$ cat src/rtl/pipeline_tx.sv
// Packet-to-beat transmitter: one INPUTS_NU-word packet goes out as INPUTS_NU/PORTS_NU beats, then GAP_CYC idle cycles.
// Optional PIPELINE_TX_STALL_EN adds a tx_stall input that freezes beat issue and the gap counter.
module pipeline_tx #(
    parameter int WORD_W    = 32,
    parameter int PORTS_NU  = 4,
    parameter int INPUTS_NU = 16,
    parameter int GAP_CYC   = 1,
    parameter int CNT_W     = 16
) (
    input  logic                        clk,
    input  logic                        rst,
    input  logic                        s_valid,
    output logic                        s_ready,
    input  logic [INPUTS_NU*WORD_W-1:0] s_data,
`ifdef PIPELINE_TX_STALL_EN
    input  logic                        tx_stall,
`endif
    output logic                        tx_en,
    output logic [PORTS_NU*WORD_W-1:0]  tx_data,
    output logic                        busy,
    output logic [CNT_W-1:0]            pkt_cnt
);

    localparam int BEATS     = INPUTS_NU / PORTS_NU;
    localparam int BEAT_W    = (BEATS > 1) ? $clog2(BEATS) : 1;
    localparam int BEAT_BITS = PORTS_NU * WORD_W;

    localparam logic [BEAT_W-1:0] LAST_BEAT = BEAT_W'(BEATS - 1);
    localparam logic [3:0]        GAP_LAST  = 4'(GAP_CYC - 1);

    localparam logic [1:0] IDLE = 2'd0;
    localparam logic [1:0] SEND = 2'd1;
    localparam logic [1:0] GAP  = 2'd2;

    logic [1:0]                  state;
    logic [BEAT_W-1:0]           beat_cnt;
    logic [BEAT_W-1:0]           next_beat;
    logic [3:0]                  gap_cnt;
    logic [INPUTS_NU*WORD_W-1:0] active_buf;
    logic [INPUTS_NU*WORD_W-1:0] pend_buf;
    logic                        pend_full;
    logic                        pend_full_nxt;
    logic [BEAT_BITS-1:0]        next_beat_data;
    logic                        stall;
    logic                        xfer;
    logic                        gap_done;
    logic                        take_pend;

`ifdef PIPELINE_TX_STALL_EN
    assign stall = tx_stall;
`else
    assign stall = 1'b0;
`endif

    assign xfer      = s_valid && s_ready;
    assign busy      = (state != IDLE);
    assign next_beat = beat_cnt + 1'b1;
    assign gap_done  = (state == GAP) && !stall && (gap_cnt == GAP_LAST);
    assign take_pend = gap_done && pend_full;

    // Pending slot is freed by the GAP->SEND move and refilled by any handshake outside IDLE.
    assign pend_full_nxt = (pend_full && !take_pend) || (xfer && (state != IDLE));

    always_comb begin
        next_beat_data = active_buf[int'(next_beat)*BEAT_BITS +: BEAT_BITS];
    end

    always_ff @(posedge clk) begin
        if (!rst) begin
            state      <= IDLE;
            beat_cnt   <= '0;
            gap_cnt    <= '0;
            active_buf <= '0;
            pend_buf   <= '0;
            pend_full  <= 1'b0;
            s_ready    <= 1'b0;
            tx_en      <= 1'b0;
            tx_data    <= '0;
            pkt_cnt    <= '0;
        end else begin
            pend_full <= pend_full_nxt;
            s_ready   <= !pend_full_nxt;
            if (xfer && (state != IDLE)) begin
                pend_buf <= s_data;
            end

            // beat_cnt always names the beat most recently put on tx_data.
            case (state)
                IDLE: begin
                    tx_en <= 1'b0;
                    if (xfer) begin
                        active_buf <= s_data;
                        tx_data    <= s_data[0 +: BEAT_BITS];
                        tx_en      <= 1'b1;
                        beat_cnt   <= '0;
                        state      <= SEND;
                        if (BEATS == 1) begin
                            pkt_cnt <= pkt_cnt + 1'b1;
                        end
                    end
                end
                SEND: begin
                    if (stall) begin
                        tx_en <= 1'b0;
                    end else if (beat_cnt == LAST_BEAT) begin
                        tx_en   <= 1'b0;
                        gap_cnt <= '0;
                        state   <= GAP;
                    end else begin
                        tx_en    <= 1'b1;
                        tx_data  <= next_beat_data;
                        beat_cnt <= next_beat;
                        if (next_beat == LAST_BEAT) begin
                            pkt_cnt <= pkt_cnt + 1'b1;
                        end
                    end
                end
                GAP: begin
                    tx_en <= 1'b0;
                    if (!stall) begin
                        if (gap_cnt == GAP_LAST) begin
                            if (pend_full) begin
                                active_buf <= pend_buf;
                                tx_data    <= pend_buf[0 +: BEAT_BITS];
                                tx_en      <= 1'b1;
                                beat_cnt   <= '0;
                                state      <= SEND;
                                if (BEATS == 1) begin
                                    pkt_cnt <= pkt_cnt + 1'b1;
                                end
                            end else begin
                                state <= IDLE;
                            end
                        end else begin
                            gap_cnt <= gap_cnt + 1'b1;
                        end
                    end
                end
                default: begin
                    tx_en <= 1'b0;
                    state <= IDLE;
                end
            endcase
        end
    end

endmodule

$ cat config.mk
export PLATFORM = ihp-sg13g2
export DESIGN_NAME = pipeline_tx
export DESIGN_NICKNAME = d
export VERILOG_FILES = /design/src/rtl/pipeline_tx.sv
export SDC_FILE = /design/constraint.sdc
export NUM_CORES = 2
export LEC_CHECK = 0
export ABC_AREA = 1
export CAP_MARGIN = 15
export CORE_MARGIN = 22
export CORE_UTILIZATION = 60
export DETAILED_ROUTE_END_ITERATION = 16
export DONT_BUFFER_PORTS = 1
export PLACE_DENSITY_LB_ADDON = 0.08
export SYNTH_ARGS = -nofsm -noshare
export SYNTH_HDL_FRONTEND = slang
export SYNTH_SLANG_ARGS = --single-unit
export TNS_END_PERCENT = 1
$ cat constraint.sdc
create_clock -name clk -period 2.3 [get_ports clk]
set_input_delay 0.23 -clock clk [delete_from_list [all_inputs] [get_ports clk]]
set_output_delay 0.23 -clock clk [all_outputs]
set_load 0.005 [all_outputs]
==> results.cfg <==
[synth]
synth_mux_area_frac = 0
synth-seq-cells = 1179
ys_seq_area_frac = 0.5663
syn_inst = 6406
yosys.area_share.simple = 0.04380
yosys_warnings = 1
synth_compound_area_frac = 0.3018
synth_xor_area_frac = 0
synth_comb_area_leader = compound AO/OA/AOI/OAI gates
synth_area_um2 = 102000
synthDistinctLibCells = 25
avgSynthCellArea_um2 = 15.92

[sta]
setup_viol = 0
fin_skew_ns = 0.01181
min_period_over_period = 0.8957
setup_slack_ns = 0.2399
maxSlewHeadroom = 0.4819
min_period_ns = 2.060
whs_ns = -0.05547
drv_fanout = 4
drv_slew = 0
hold_viol = 4
worstMarginPinSlew_ns = 1.299
max_freq_mhz = 485.4
tns_ns = 0
rsz0062_at_grt = false

[clocking]
cts_tree = done
numCtsBuffers = 197
cts_root_buf = buf_16
clk_pin_slew_ns = 0.02
cts.sinks = 1179
htreeDepth = 5
clkLatencyLatePin_ns = 0.42
postCtsSetupBuffers = 0
clockBufferDepth = 4

[worst_setup_path]
path_common_cell = buf_1
crit_chain = inv_1 -> nor2_2 -> inv_2 -> o21ai_1 -> nand2_1 -> inv_8 -> buf_8 -> buf_2 -> buf_1 -> buf_1 -> buf_1 -> o21ai_1 -> a21oi_1
end_kind = flip-flop
max_stage_delay_ns = 0.21
arrival_ns = 2.34
slowest_stage = buf_1
cp_max_fo = 8
path_class = reg -> reg
crit_required_ns = 2.58
start_kind = flip-flop

[drt]
wl_per_cell_um = 29.83
viasPerCell = 6.168
drc = 0
num_vias = 51930
postRouteAntennaNets = 0
drtIter0Drc = 3679
drt_wl_total_mm = 251.1
drt_pass1_iterations = 5

[pwr]
p_leak_nw = 3403
ir_worst_vdd_mv = 11.87
power.density_nw_per_um2 = 411.3
finalPower_mw = 53.00

[finish]
layout_commonest_cell = a21oi_1
final_nets = 8923
final_cell_mix = 1802 x a21oi_1, 1284 x o21ai_1, 1179 x dfrbpq_1, 1179 x tiehi, 667 x buf_1
diodes = 0
drive_gt1_frac = 0.03385
area_growth_syn_to_layout_pct = 26.30

[min_path]
hp-class = in -> reg

[global_routing]
grt_start_max_net_pins = 1160
grt_overflow = 0
antenna_found_initial = 2
grt_pass1_wl_mm = 371.3
grtUsageTotal = 0.1499
grt_pass1_vias = 50740

[die]
nWellTaps = 0
die_y_um = 456.3
die_area_um2 = 208200
die_w_um = 456.3
io_pins = 662
coreArea_um2 = 168100
initial_utilization = 0.6067
rows = 108

[placement]
place_ws_ns = 0.2698
dp_hpwl_mm = 178.0
portBuffers = 0
gp_congestion = 0.5715

[job]
maxCapViolCount = 0

[outcome]
outcome = finished, violations left
violations = negative hold slack, max-fanout violations
==> sequential cells by signal, summed over array words and instances, names as in the netlist <==
register    cells
tx_data       128
pkt_cnt        16
beat_cnt        2
pend_full       1
tx_en           1
gap_cnt         4
pend_buf      512
s_ready         1
active_buf    512
state           2
==> cells in the mapped netlist (all sizes together) <==
| library cell | number | area [um2] |
|---|---|---|
| tiehi | 1 | 7.258 |
| and3 | 1 | 12.70 |
| o21ai | 1284 | 11650 |
| nand2b | 3 | 27.22 |
| nand2 | 150 | 1096 |
| nor4 | 1 | 10.89 |
| inv | 665 | 3636 |
| nor3 | 16 | 152.4 |
| nor2 | 413 | 3012 |
| a22oi | 257 | 2788 |
| and2 | 1 | 9.072 |
| a21oi | 1802 | 16350 |
| nor2b | 9 | 92.53 |
| dfrbpq | 1179 | 57760 |
| buf | 618 | 5342 |
| nand3 | 6 | 54.43 |
==> per-layer routing <==
metal	up-vias	GRT usage	wire length, um
Metal3	1918	0.2399	111400
Metal2	24200	0.3611	124800
Metal4	29	0.01078	14510
Metal1	25780	-	-
Metal5	-	0.0003727	363
==> path summary, 6_finish.rpt <==
check                                startpoint              end  slack (ns)  cells past startpoint
worst max-delay path                   state[1]  active_buf[304]        0.24                     13
worst min-delay path                        rst    pend_buf[285]       -0.06                      2
worst max register to register         state[1]  active_buf[304]        0.24                     13
worst min register to register  active_buf[100]  active_buf[100]        0.29                      2
==> cells by family (layout without fill, tap and decap cells) <==
kind of cell           Yosys count  count (layout)
AND/OR/NAND/NOR                600             600
buffers and inverters         1283            2118
flip-flops                    1179            1179
other                            1            1179
AO/OA/AOI/OAI                 3343            3343
==> report_power, final <==
part / switching [mW] / total (mW) / internal, mW
Combinational: 2.14 / 3.47 / 1.33
Clock: 6.45 / 19.7 / 13.3
Sequential: 0.457 / 29.8 / 29.3
==> metrics by stage <==
stage | utilization | area, um2 | hold WS [ns] | instances
floorplan | - | 110600 | 0.2662 | 7584
global placement | 0.6590 | 110800 | 0.2768 | 7691
detailed placement | 0.6590 | 110800 | 0.2811 | 7692
CTS | 0.7654 | 128700 | 0.0003111 | 8414
global route | 0.7663 | 128800 | 0.003735 | 8419
finish | 0.7663 | 128800 | -0.05547 | 8419
==> layout make-up <==
cell class	count	area [um2]
Inverter	665	3636
Tie cell	1179	8557
Multi-Input combinational cell	3943	35260
Fill cell	6776	39290
Timing Repair Buffer	1243	14100
Clock buffer	210	9526
Sequential cell	1179	57760
==> what timing repair did <==
action,CTS,global route
hold endpoints to repair,902,61
setup endpoints to repair,0,42
resized for setup,0,1
hold buffers,512,3
==> worst max-delay path: cells and delay by family (launching register included) <==
kind | cells | cell delay (ns)
DFF | 1 | 0.20
and+or+nand+nor | 2 | 0.32
AOI/OAI and AO/OA | 3 | 0.34
buffers and inverters | 8 | 1.08
Note: power is estimated with default switching activity, not from simulation.
